==> config.mk <==
export PLATFORM = ihp-sg13g2
export DESIGN_NAME = vend_dispense_ctrl
export DESIGN_NICKNAME = d
export VERILOG_FILES = /design/src/rtl/vend_pkg.sv /design/src/rtl/vend_tmo_cnt.sv /design/src/rtl/vend_dispense_ctrl.sv
export SDC_FILE = /design/constraint.sdc
export NUM_CORES = 1
export LEC_CHECK = 0
export BUFFER_PORTS_ARGS = -buffer_cell sg13g2_buf_2
export CAP_MARGIN = 20
export CORE_MARGIN = 20
export CORE_UTILIZATION = 38
export DETAILED_ROUTE_END_ITERATION = 7
export PLACE_DENSITY = 0.54
export SLEW_MARGIN = 20
export SYNTH_ARGS = -nofsm -noshare
export SYNTH_HDL_FRONTEND = slang
export SYNTH_SLANG_ARGS = --single-unit
==> constraint.sdc <==
create_clock -name clk -period 1.5 [get_ports clk]
set_clock_uncertainty 0.05 [all_clocks]
set_input_delay 0.075 -clock clk [delete_from_list [all_inputs] [get_ports clk]]
set_output_delay 0.075 -clock clk [all_outputs]
set_load 0.02 [all_outputs]
==> src/rtl/vend_pkg.sv <==
// Shared encodings for the vending dispense path: change codes, fault codes, FSM states.
package vend_pkg;

  localparam logic [1:0] C_NONE = 2'b00;
  localparam logic [1:0] C_25   = 2'b01;
  localparam logic [1:0] C_50   = 2'b10;
  localparam logic [1:0] C_BAD  = 2'b11;

  localparam logic [1:0] F_OK           = 2'b00;
  localparam logic [1:0] F_MOTOR_TMO    = 2'b01;
  localparam logic [1:0] F_COIN_TMO     = 2'b10;
  localparam logic [1:0] F_HOPPER_SHORT = 2'b11;

  typedef enum logic [2:0] {
    S_IDLE,
    S_MOTOR,
    S_KICK,
    S_WAIT,
    S_FAULT
  } state_t;

  // Number of 25p coins owed for a change code; the invalid code owes nothing.
  function automatic logic [1:0] owed_for(input logic [1:0] code);
    case (code)
      C_25:    return 2'd1;
      C_50:    return 2'd2;
      default: return 2'd0;
    endcase
  endfunction

endpackage

==> src/rtl/vend_tmo_cnt.sv <==
// Loadable down-counter with a zero flag; shared by the motor, kick and coin timers.
module vend_tmo_cnt #(
  parameter int W = 10
) (
  input  logic         clk,
  input  logic         rst,
  input  logic         load,
  input  logic [W-1:0] load_val,
  output logic         zero
);

  logic [W-1:0] count;

  always_ff @(posedge clk) begin
    if (rst) begin
      count <= '0;
    end else if (load) begin
      count <= load_val;
    end else if (count != '0) begin
      count <= count - W'(1);
    end
  end

  assign zero = (count == '0);

endmodule

==> src/rtl/vend_dispense_ctrl.sv <==
// Drives the product motor and coin hopper from one-cycle vend results, tracks
// hopper inventory and reports faults. All outputs are registered.
module vend_dispense_ctrl
  import vend_pkg::*;
#(
  parameter int MOTOR_TMO = 1000,
  parameter int KICK_W    = 4,
  parameter int COIN_TMO  = 200,
  parameter int COIN_INIT = 16,
  parameter int CNT_W     = 8
) (
  input  logic             clk,
  input  logic             rst,
  input  logic             product_req,
  input  logic [1:0]       change_req,
  input  logic             motor_home,
  input  logic             coin_seen,
  input  logic             coin_load,
  output logic             vend_motor,
  output logic             coin_kick,
  output logic             busy,
  output logic             req_dropped,
  output logic             fault,
  output logic [1:0]       fault_code,
  output logic [CNT_W-1:0] coins_left
);

  localparam int TMAX = (MOTOR_TMO > COIN_TMO) ?
                        ((MOTOR_TMO > KICK_W) ? MOTOR_TMO : KICK_W) :
                        ((COIN_TMO > KICK_W) ? COIN_TMO : KICK_W);
  localparam int TW = $clog2(TMAX + 1);
  // Timer reload values are one less than the span: the zero cycle is the last one.
  localparam logic [TW-1:0] MOTOR_LD = TW'(MOTOR_TMO - 1);
  localparam logic [TW-1:0] KICK_LD  = TW'(KICK_W - 1);
  localparam logic [TW-1:0] COIN_LD  = TW'(COIN_TMO - 1);

  state_t           state, state_n;
  logic [1:0]       owed, owed_n, owed_req, fcode_n;
  logic [CNT_W-1:0] coins_n;
  logic             req_any, coin_hit, tmr_load, tmr_zero;
  logic [TW-1:0]    tmr_val;

  assign owed_req = owed_for(change_req);
  assign req_any  = product_req | (change_req == C_25) | (change_req == C_50);
  assign coin_hit = coin_seen & ((state == S_KICK) | (state == S_WAIT));

  vend_tmo_cnt #(.W(TW)) u_tmr (
    .clk      (clk),
    .rst      (rst),
    .load     (tmr_load),
    .load_val (tmr_val),
    .zero     (tmr_zero)
  );

  always_comb begin
    state_n  = state;
    owed_n   = owed;
    fcode_n  = fault_code;
    coins_n  = coins_left;
    tmr_load = 1'b0;
    tmr_val  = '0;
    if (coin_hit && coins_left != '0) coins_n = coins_left - CNT_W'(1);
    case (state)
      S_IDLE: begin
        if (req_any) begin
          owed_n = owed_req;
          if (CNT_W'(owed_req) > coins_left) begin
            fcode_n = F_HOPPER_SHORT;
            owed_n  = 2'd0;
          end
          if (product_req) begin
            state_n  = S_MOTOR;
            tmr_load = 1'b1;
            tmr_val  = MOTOR_LD;
          end else if (owed_n != 2'd0) begin
            state_n  = S_KICK;
            tmr_load = 1'b1;
            tmr_val  = KICK_LD;
          end
        end
      end
      S_MOTOR: begin
        if (motor_home) begin
          if (owed != 2'd0) begin
            state_n  = S_KICK;
            tmr_load = 1'b1;
            tmr_val  = KICK_LD;
          end else begin
            state_n = S_IDLE;
          end
        end else if (tmr_zero) begin
          state_n = S_FAULT;
          fcode_n = F_MOTOR_TMO;
        end
      end
      S_KICK, S_WAIT: begin
        // A coin seen mid-kick counts just like one seen while waiting.
        if (coin_seen) begin
          owed_n = owed - 2'd1;
          if (owed > 2'd1) begin
            state_n  = S_KICK;
            tmr_load = 1'b1;
            tmr_val  = KICK_LD;
          end else begin
            state_n = S_IDLE;
          end
        end else if (tmr_zero) begin
          if (state == S_KICK) begin
            state_n  = S_WAIT;
            tmr_load = 1'b1;
            tmr_val  = COIN_LD;
          end else begin
            state_n = S_FAULT;
            fcode_n = F_COIN_TMO;
          end
        end
      end
      S_FAULT: ;
      default: state_n = S_IDLE;
    endcase
    // A refill overrides any same-cycle coin count and clears a hopper-short report.
    if (coin_load) begin
      coins_n = CNT_W'(COIN_INIT);
      if (fcode_n == F_HOPPER_SHORT) fcode_n = F_OK;
    end
  end

  always_ff @(posedge clk) begin
    if (rst) begin
      state       <= S_IDLE;
      owed        <= 2'd0;
      fault_code  <= F_OK;
      fault       <= 1'b0;
      coins_left  <= CNT_W'(COIN_INIT);
      vend_motor  <= 1'b0;
      coin_kick   <= 1'b0;
      busy        <= 1'b0;
      req_dropped <= 1'b0;
    end else begin
      state       <= state_n;
      owed        <= owed_n;
      fault_code  <= fcode_n;
      fault       <= (fcode_n != F_OK);
      coins_left  <= coins_n;
      vend_motor  <= (state_n == S_MOTOR);
      coin_kick   <= (state_n == S_KICK);
      busy        <= (state_n != S_IDLE);
      req_dropped <= req_any & (state != S_IDLE);
    end
  end

endmodule
# [Yosys cells after proc, flatten, opt, wreduce, memory -nomap -nowiden]
# Index checks and enable logic that the tools add are counted.
[word_totals] rom_bits=0 reg_bits=30 output_inout_bits=15 wordCells=96 latchBits=0 memories=0 ram_bits=0
[op_classes] n_eq_ne=11 bitwise=5 n_mul=0 magnitude_cmp=2 addsub=3 n_div=0 mux=50 shift=0 n_reduce_logical=15
[ops] operator="2-to-1 mux 10 bit" count=5
[ops] operator="2-to-1 mux 2 bit" count=20
[ops] operator="case mux 10 bit (3 select lines)" count=1
[ops] operator="2-to-1 mux 3 bit" count=8
[ops] operator="2-to-1 mux 8 bit" count=2
[ops] operator="case mux 3 bit (4 select lines)" count=1
[ops] operator="logical NOT 10 bit" count=1
[ops] operator="nonzero test 10 bit" count=1
[ops] operator="nonzero test 2 bit" count=5
[ops] operator="subtractor 10 x 1 -> 10 bit, second input constant" count=1
[ops] operator="== test 3 x 2 -> 1 bit, second input constant" count=3
[ops] operator="2-to-1 mux 1 bit" count=9
[ops] operator="> comparator 2 x 8 -> 1 bit" count=1
[ops] operator="case mux 2 bit (2 select lines)" count=2
[ops] operator="nonzero test 8 bit" count=1
[ops] operator="subtractor 8 x 1 -> 8 bit, second input constant" count=1
[ops] operator="== test 3 x 1 -> 1 bit, second input constant" count=2
[ops] operator="case mux 2 bit (3 select lines)" count=1
[ops] operator="nonzero test 3 bit" count=2
[ops] operator="== test 2 bit, second input constant" count=2
[ops] operator="!= test 2 bit, second input constant" count=2
[ops] operator="OR reduction 2 bit" count=2
[ops] operator="== test 3 bit, second input constant" count=1
[ops] operator="logical NOT 3 bit" count=1
[ops] operator="other kinds (8)" count=11

# [Longest topological paths before layout]
# Gate-level depths: netlist (run 1).
[logic_depth] depth_word=12 mapped_depth=7

# [Hierarchy]
# Synthesis (run 1) repeated with hierarchy kept, for this count alone.
[unflattened] hier_cells=218 hier_area_um2=3322.0
[by_module_without_submodules] mod="vend_dispense_ctrl" seq_area_each_um2=979.8 area_each_um2=2208.0 n_inst=1 cells_per_inst=145
[by_module_without_submodules] mod="vend_tmo_cnt" seq_area_each_um2=489.9 area_each_um2=1114.0 n_inst=1 cells_per_inst=73

# [Worst setup path after synthesis (run 1)]
# No wires, ideal clock.
[synth_path] kind="register to register" start="reg u_tmr.count[1]" end="reg fault_code[0]" stages_incl_launch_ff=6 setup_slack_ns=0.289 arrival_time_ns=1.020 required_ns=1.308 n_path_buf=0 path_cell_list="dfrbpq_1 > or4_1 > nor4_2 > a21o_1 > nand2_1 > a221oi_1"
[synth_between] elab_chain_cells=7 elab_cells_between_ends=9
[synth_lines] item="start: declaration" line_no="vend_tmo_cnt.sv:12" text="logic [W-1:0] count;"
[synth_lines] item="start signal: assignment" line_no="vend_tmo_cnt.sv:18" text="count <= load_val;"
[synth_lines] item="start signal: assignment" line_no="vend_tmo_cnt.sv:20" text="count <= count - W'(1);"
[synth_lines] item="logical NOT 10 bit (*)" line_no="vend_tmo_cnt.sv:24" text="assign zero = (count == '0);"
[synth_lines] item="2-to-1 mux 2 bit, on equally long branches" line_no="vend_dispense_ctrl.sv:107, vend_dispense_ctrl.sv:91"
[synth_lines] item="2-to-1 mux 2 bit, on equally long branches" line_no="vend_dispense_ctrl.sv:98, vend_dispense_ctrl.sv:83"
[synth_lines] item="case mux 2 bit (3 select lines) (*)" line_no="vend_dispense_ctrl.sv:63" text="case (state)"
[synth_lines] item="== test 2 bit" line_no="vend_dispense_ctrl.sv:124" text="if (fcode_n == F_HOPPER_SHORT) fcode_n = F_OK;"
[synth_lines] item="2-to-1 mux 2 bit" line_no="vend_dispense_ctrl.sv:124"
[synth_lines] item="2-to-1 mux 2 bit (*)" line_no="vend_dispense_ctrl.sv:122" text="if (coin_load) begin"
[synth_lines] item="end signal: assignment" line_no="vend_dispense_ctrl.sv:142" text="fault_code <= fcode_n;"
[synth_lines] item="end: declaration" line_no="vend_dispense_ctrl.sv:24" text="output logic [1:0] fault_code,"
# Every way passes the cells marked *; elsewhere a longest branch is shown, timed or not.
# A chain may end at the register's enable or synchronous reset.

# [Worst setup path in the final report (run 1)]
[layout_path] start="reg u_tmr.count[1]" end="reg fault_code[1]"
# Same word-level chain as after synthesis.

==> results.py, run 1 <==
metrics = {
    "clock_network": {
        "cts_max_level": 3,
        "clk_root_buffer_cell": "sg13g2_buf_4",
        "clock_slew_seen_by_the_registers_of_the_worst_setup_and_hold_paths_ns": 0.04,
        "clock_tree_from_tritoncts": "done",
        "tritoncts_num_sinks": 30,
        "cts-resized-gates": 0,
        "cts_inserted_buffers": 9,
        "clk_path_buf_depth": 2,
        "worstSkewPairLatency_ns": 0.22,
    },
    "synthesis": {
        "synth_area_leader_cell": "sg13g2_dfrbpq_1",
        "synth.yosys.seq_area_share_pct": 46.7,
        "synth.ff_latch_count": 30,
        "syn_avg_cell_area_um2": 16.0,
        "postSynth.topFlopCell": "sg13g2_dfrbpq_1",
        "netlist_area_um2": 3140,
        "ys_warn_count": 1,
        "share_of_yosys_cell_area_claimed_by_the_top_area_cell_type_pct": 46.7,
        "synth.top_cells.by_area": "sg13g2_dfrbpq_1 (47%), sg13g2_a21oi_1 (6.3%), sg13g2_nor3_1 (4.3%)",
        "synth_cell_types": 33,
        "synthesis.instances": 196,
    },
    "sta": {
        "timing.final.hold_violations": 0,
        "slew_viol_final": 0,
        "timing.final.crit_period_ns": 1.42,
        "fmaxAchievable_mhz": 706,
        "relative_max_transition_margin_pct": 88.0,
        "rsz0062_at_grt": "false",
        "transition_time_at_the_pin_with_the_least_slew_margin_ns": 0.302,
        "finalWorstSetupSlack_ns": 0.0840,
        "fanout_violations": 0,
        "setup_viol": 0,
        "finalSetupTns_ns": 0,
        "min_period_over_period_pct": 94.4,
    },
    "grt": {
        "antenna_found_initial": 0,
        "gr-usage-all-layers_pct": 4.82,
        "grt_pass1_vias": 1599,
        "pin_count_of_the_biggest_net_entering_global_routing": 9,
        "first_pass_grt_wire_length_um": 9320,
        "grt-ovfl-total": 0,
    },
    "worst_setup_path": {
        "cp_slowest_cell": "sg13g2_or4_1",
        "worstPathCellList": "or4_1 > nor4_2 > and3_1 > o21ai_1 > a221oi_1",
        "cp_peak_stage_delay_ns": 0.29,
        "arrival_ns": 1.44,
        "timing.critical_path.to_type": "flip-flop",
        "critPathKind": "flip-flop to flip-flop",
        "endpoint_required_time_on_the_critical_path_ns": 1.52,
        "startpoint_type": "flip-flop",
        "timing.critical_path.fanout_max": 6,
    },
    "floorplan": {
        "die_area_um2": 17200,
        "io_pins": 23,
        "initial_utilization_pct": 39.9,
        "core_um2": 7890,
        "rows": 23,
        "floorplan.die.height_um": 131,
        "fp.dieW_um": 131,
        "taps": 0,
    },
    "finish": {
        "fin_nets": 276,
        "final_cell_count_no_fill": 268,
        "postLayoutCoreUtil_pct": 47.9,
        "antenna_cells_inserted": 0,
        "fraction_of_layout_cells_with_a_size_suffix_above_1_pct": 14.2,
        "syn_to_final_growth_pct": 20.2,
    },
    "run": {
        "timing.max_cap.violations": 0,
    },
    "drt": {
        "initialDrtViolationCount": 63,
        "route.detailed.vias_per_inst": 5.66,
        "routed_wl_um": 5790,
        "drtPass1Iterations": 4,
        "wl_per_cell_um": 21.6,
        "route.vias.total": 1517,
        "ant_nets": 0,
        "post_detailed_route_drc_marker_count": 0,
    },
    "power": {
        "vdd_ir_drop_max_uv": 8110,
        "power_density_nw_per_um2": 508,
        "power_leakage_nw": 269,
    },
    "run_status": {
        "status": "completed",
    },
    "place": {
        "pre_cts_slack_ns": 0.108,
        "place_congestion": 0.481,
        "post-place-cells": 253,
        "input_output_buffers": 22,
        "dp.final_hpwl_um": 4440,
    },
    "hold_path": {
        "timing.hold.worst.class": "input port to flip-flop",
    },
}
## what timing repair did
action	4_1_cts	5_1_grt
hold buffers	2	0
setup endpoints to repair	0	1
setup buffers	0	2
hold endpoints to repair	4	0
## synthesized netlist by cell type, types with 5 or more instances
cell type,count
sg13g2_nor2b_1,6
sg13g2_nand3_1,6
sg13g2_nor4_1,5
sg13g2_nor2_1,16
sg13g2_nand2_1,11
sg13g2_a21oi_1,22
sg13g2_or2_1,5
sg13g2_dfrbpq_1,30
sg13g2_a21o_1,5
sg13g2_nor3_1,15
sg13g2_nand2b_1,7
sg13g2_o21ai_1,12
## where the power goes
part           total [mW]  internal [mW]  switching [mW]
registers            1.20           1.16          0.0413
clock network       0.417          0.223           0.194
logic               0.304          0.132           0.171
## final cells by class
type                    instances  area (um^2)
fillers                       481         4110
multi-input cells             153         1570
flip-flops and latches         30         1470
repair buffers                 40          356
tie cells                      30          218
clock buffers                   9          131
inverters                       4         21.8
clock inverters                 2         10.9
## placed cells by master (no fill, tap or decap), types with 10 or more instances in the layout
cell type / Yosys / layout
sg13g2_dfrbpq_1: 30 / 30
sg13g2_tiehi: 1 / 30
sg13g2_a21oi_1: 22 / 22
sg13g2_buf_2: 4 / 22
sg13g2_nor2_1: 16 / 16
sg13g2_nor3_1: 15 / 15
sg13g2_buf_1: 3 / 15
sg13g2_o21ai_1: 12 / 12
sg13g2_nand2_1: 11 / 11
sg13g2_buf_4: 1 / 10
## worst max-delay path: cells and delay by family (launching register included)
| kind | cells | cell delay (ns) |
|---|---|---|
| AOI/OAI and AO/OA | 2 | 0.20 |
| DFF | 1 | 0.23 |
| and+or+nand+nor | 3 | 0.79 |
## metrics by stage
step                      hold WS, ns  instance area (um^2)  power (mW)
after global routing           0.0230                  3780        2.01
after CTS                      0.0202                  3760        1.94
after global placement          0.227                  3580        1.51
after detailed placement        0.226                  3580        1.51
after floorplan                0.0837                  3350        1.43
final                          0.0264                  3780        1.92
## worst paths after layout
path,start,end,slack (ns),cells past startpoint
max,u_tmr.count[1],fault_code[1],0.08,5
max reg2reg,u_tmr.count[1],fault_code[1],0.08,5
min,product_req,req_dropped,0.03,3
min reg2reg,coins_left[7],coins_left[7],0.27,2
## flip-flops by register name (all words and copies together), names as in the netlist
name	flops
state	3
busy	1
vend_motor	1
coins_left	8
coin_kick	1
fault	1
u_tmr.count	10
req_dropped	1
owed	2
fault_code	2
## logic make-up after synthesis
logic type      Yosys count  share of synthesized area (%)
mux                       2                           1.15
xor+xnor                  8                           3.69
other cells               1                          0.231
compound gates           45                           14.5
flops                    30                           46.7
buf+inv                  12                           3.00
simple gates             98                           30.7
## routing by layer
metal | part of all wire, % | GRT usage [%] | wire length, um
Metal5 | 0 | 0 | 0
Metal2 | 55 | 12.0 | 3200
Metal3 | 43 | 7.66 | 2480
Metal4 | 1.9 | 0.191 | 108
Power figures use the tool's default switching activity.
==> run 2: changes to the inputs <==
--- a/config.mk
+++ b/config.mk
@@ -11,6 +11,7 @@
 export CORE_UTILIZATION = 38
 export DETAILED_ROUTE_END_ITERATION = 7
 export PLACE_DENSITY = 0.54
+export RECOVER_POWER = 100
 export SLEW_MARGIN = 20
 export SYNTH_ARGS = -nofsm -noshare
 export SYNTH_HDL_FRONTEND = slang
==> results.py, run 2 (synthesized netlist as in run 1, its figures left out) <==
metrics = {
    "run_status": {
        "status": "completed",
    },
    "sta": {
        "min_period_over_period_pct": 94.3,
        "transition_time_at_the_pin_with_the_least_slew_margin_ns": 0.412,
        "setup_viol": 0,
        "slew_viol_final": 0,
        "rsz0062_at_grt": "false",
        "fanout_violations": 0,
        "whs_ns": 0.0275,
        "fmaxAchievable_mhz": 707,
        "timing.final.hold_violations": 0,
        "timing.final.crit_period_ns": 1.41,
        "relative_max_transition_margin_pct": 83.6,
        "finalSetupTns_ns": 0,
    },
    "place": {
        "place_congestion": 0.481,
        "input_output_buffers": 22,
        "dp.final_hpwl_um": 4440,
    },
    "worst_setup_path": {
        "critPathKind": "flip-flop to flip-flop",
        "cp_peak_stage_delay_ns": 0.29,
        "startpoint_type": "flip-flop",
        "ff2ff_path_depth": 5,
        "worstPathCellList": "or4_1 > nor4_2 > and3_1 > o21ai_1 > a221oi_1",
        "worst-r2r-setup-slack_ns": 0.09,
        "worstReg2RegStart": "u_tmr.count[1]",
        "endpoint_required_time_on_the_critical_path_ns": 1.52,
        "worstPathBufferInverterCount": 0,
        "timing.critical_path.fanout_max": 6,
        "arrival_ns": 1.44,
        "r2r_end": "fault_code[1]",
        "timing.critical_path.to_type": "flip-flop",
        "cp_top_family": "simple AND/OR/NAND/NOR gates",
        "cp_slowest_cell": "sg13g2_or4_1",
    },
    "drt": {
        "route.vias.total": 1519,
        "post_detailed_route_drc_marker_count": 0,
        "drtPass1Iterations": 4,
        "routed-wl-metal3_um": 2460,
        "ant_nets": 0,
        "wl_metal2_um": 3210,
        "routed_wl_um": 5770,
        "wl_per_cell_um": 21.5,
        "route.detailed.vias_per_inst": 5.67,
        "initialDrtViolationCount": 57,
        "metal4_wirelength_um": 103,
    },
    "finish": {
        "largest_registers_in_the_final_layout": "u_tmr.count (10), coins_left (8), state (3)",
        "antenna_cells_inserted": 0,
        "syn_to_final_growth_pct": 18.8,
        "fraction_of_layout_cells_with_a_size_suffix_above_1_pct": 7.84,
        "regMostFlops": "u_tmr.count",
        "fin_nets": 276,
        "multi_input_comb_area_um2": 1550,
        "commonest_non_fill_non_tap_cells_in_the_layout": "sg13g2_dfrbpq_1 (30), sg13g2_tiehi (30), sg13g2_buf_1 (30)",
        "nFillCells": 486,
        "register_area_um2": 1470,
        "number_of_flip_flops_under_the_largest_register_name": 10,
    },
    "hold_path": {
        "hold-path-cell-count": 3,
        "hold_path_startpoint": "product_req",
        "timing.hold.worst.class": "input port to flip-flop",
        "hold_ep": "req_dropped",
    },
    "power": {
        "cellInternalPower_mw": 1.51,
        "net_switching_fraction_of_the_power_pct": 21.1,
        "clock_network_fraction_of_design_power_pct": 21.7,
        "p_sw_uw": 405,
        "seqPwrFrac_pct": 62.7,
        "vdd_ir_drop_max_uv": 8100,
        "p_total_mw": 1.92,
        "power_leakage_nw": 270,
        "power_density_nw_per_um2": 513,
        "power.combinational.fraction_pct": 15.6,
    },
    "clock_network": {
        "cts_max_level": 3,
        "clk_root_buffer_cell": "sg13g2_buf_4",
        "tritoncts_num_sinks": 30,
        "worstSkewPairLatency_ns": 0.22,
        "clock_slew_seen_by_the_registers_of_the_worst_setup_and_hold_paths_ns": 0.04,
        "clk_path_buf_depth": 2,
        "cts_inserted_buffers": 9,
        "clock_tree_from_tritoncts": "done",
        "cts-resized-gates": 0,
    },
    "floorplan": {
        "die_area_um2": 17200,
        "taps": 0,
        "fp.dieW_um": 131,
        "floorplan.die.height_um": 131,
        "initial_utilization_pct": 39.9,
        "core_um2": 7890,
        "rows": 23,
        "io_pins": 23,
    },
    "grt": {
        "pin_count_of_the_biggest_net_entering_global_routing": 9,
        "grt_pass1_vias": 1599,
        "gr-usage-all-layers_pct": 4.82,
        "grt-ovfl-total": 0,
        "antenna_found_initial": 0,
        "first_pass_grt_wire_length_um": 9320,
    },
    "run": {
        "timing.max_cap.violations": 0,
    },
}
## run 2: cell types whose count changed in the layout (fill, tap and decap cells not counted)
cell           before  now
sg13g2_nor4_1       5    6
sg13g2_nor4_2       3    2
sg13g2_nor3_2       1    0
sg13g2_buf_1       15   30
sg13g2_buf_2       22    7
sg13g2_nor3_1      15   16
## run 2: final cells by class
| cell class | instances | area share [%] |
|---|---|---|
| Multi-Input combinational cell | 153 | 41.6 |
| Sequential cell | 30 | 39.4 |
| Timing Repair Buffer | 40 | 8.79 |
| Tie cell | 30 | 5.83 |
| Clock buffer | 9 | 3.50 |
| Inverter | 4 | 0.583 |
| Clock inverter | 2 | 0.292 |
## run 2: power groups by stage
stage	Clock, mW	Sequential [mW]	Combinational, mW
final	0.416	1.20	0.299
after global routing	0.468	1.20	0.336
after CTS	0.433	1.20	0.303
after detailed placement	0	1.21	0.299
after global placement	0	1.21	0.301
after floorplan	0	1.21	0.225
## run 2: worst max path at each step
stage / startpoint / endpoint / slack (ns) / cells after the start
finish: u_tmr.count[1] / fault_code[1] / 0.09 / 5
global route: coins_left[2] / u_tmr.count[9] / 0.003 / 5
CTS: u_tmr.count[1] / fault_code[1] / 0.09 / 5
detailed placement: u_tmr.count[1] / fault_code[1] / 0.11 / 5
global placement: u_tmr.count[1] / fault_code[1] / 0.11 / 5
floorplan: u_tmr.count[1] / fault_code[0] / 0.29 / 5
## run 2: routing by layer
layer / global-route usage, % / share of wire (%) / vias up
Metal5: 0 / 0 / -
Metal4: 0.191 / 1.8 / 0
Metal3: 7.66 / 43 / 19
Metal2: 12.0 / 56 / 658
Metal1: - / - / 842
## run 2: worst register-to-register path: stages, from the launching register on
cell,delay [ns]
sg13g2_dfrbpq_1,0.23
sg13g2_or4_1,0.29
sg13g2_nor4_2,0.29
sg13g2_and3_1,0.21
sg13g2_o21ai_1,0.07
sg13g2_a221oi_1,0.13
## run 2: repair_timing
action	in CTS	in global routing
hold buffers	2	0
hold endpoints to repair	4	0
setup buffers	0	2
setup endpoints to repair	0	1
## run 2: through the flow
step / area [um^2] / cells / worst slack, ns / util, %
final: 3730 / 268 / 0.0860 / 47.3
after global routing: 3730 / 268 / 0.00332 / 47.3
after CTS: 3760 / 266 / 0.0865 / 47.6
after detailed placement: 3580 / 253 / 0.108 / 45.4
after global placement: 3580 / 253 / 0.108 / 45.4
after floorplan: 3350 / 225 / 0.289 / -
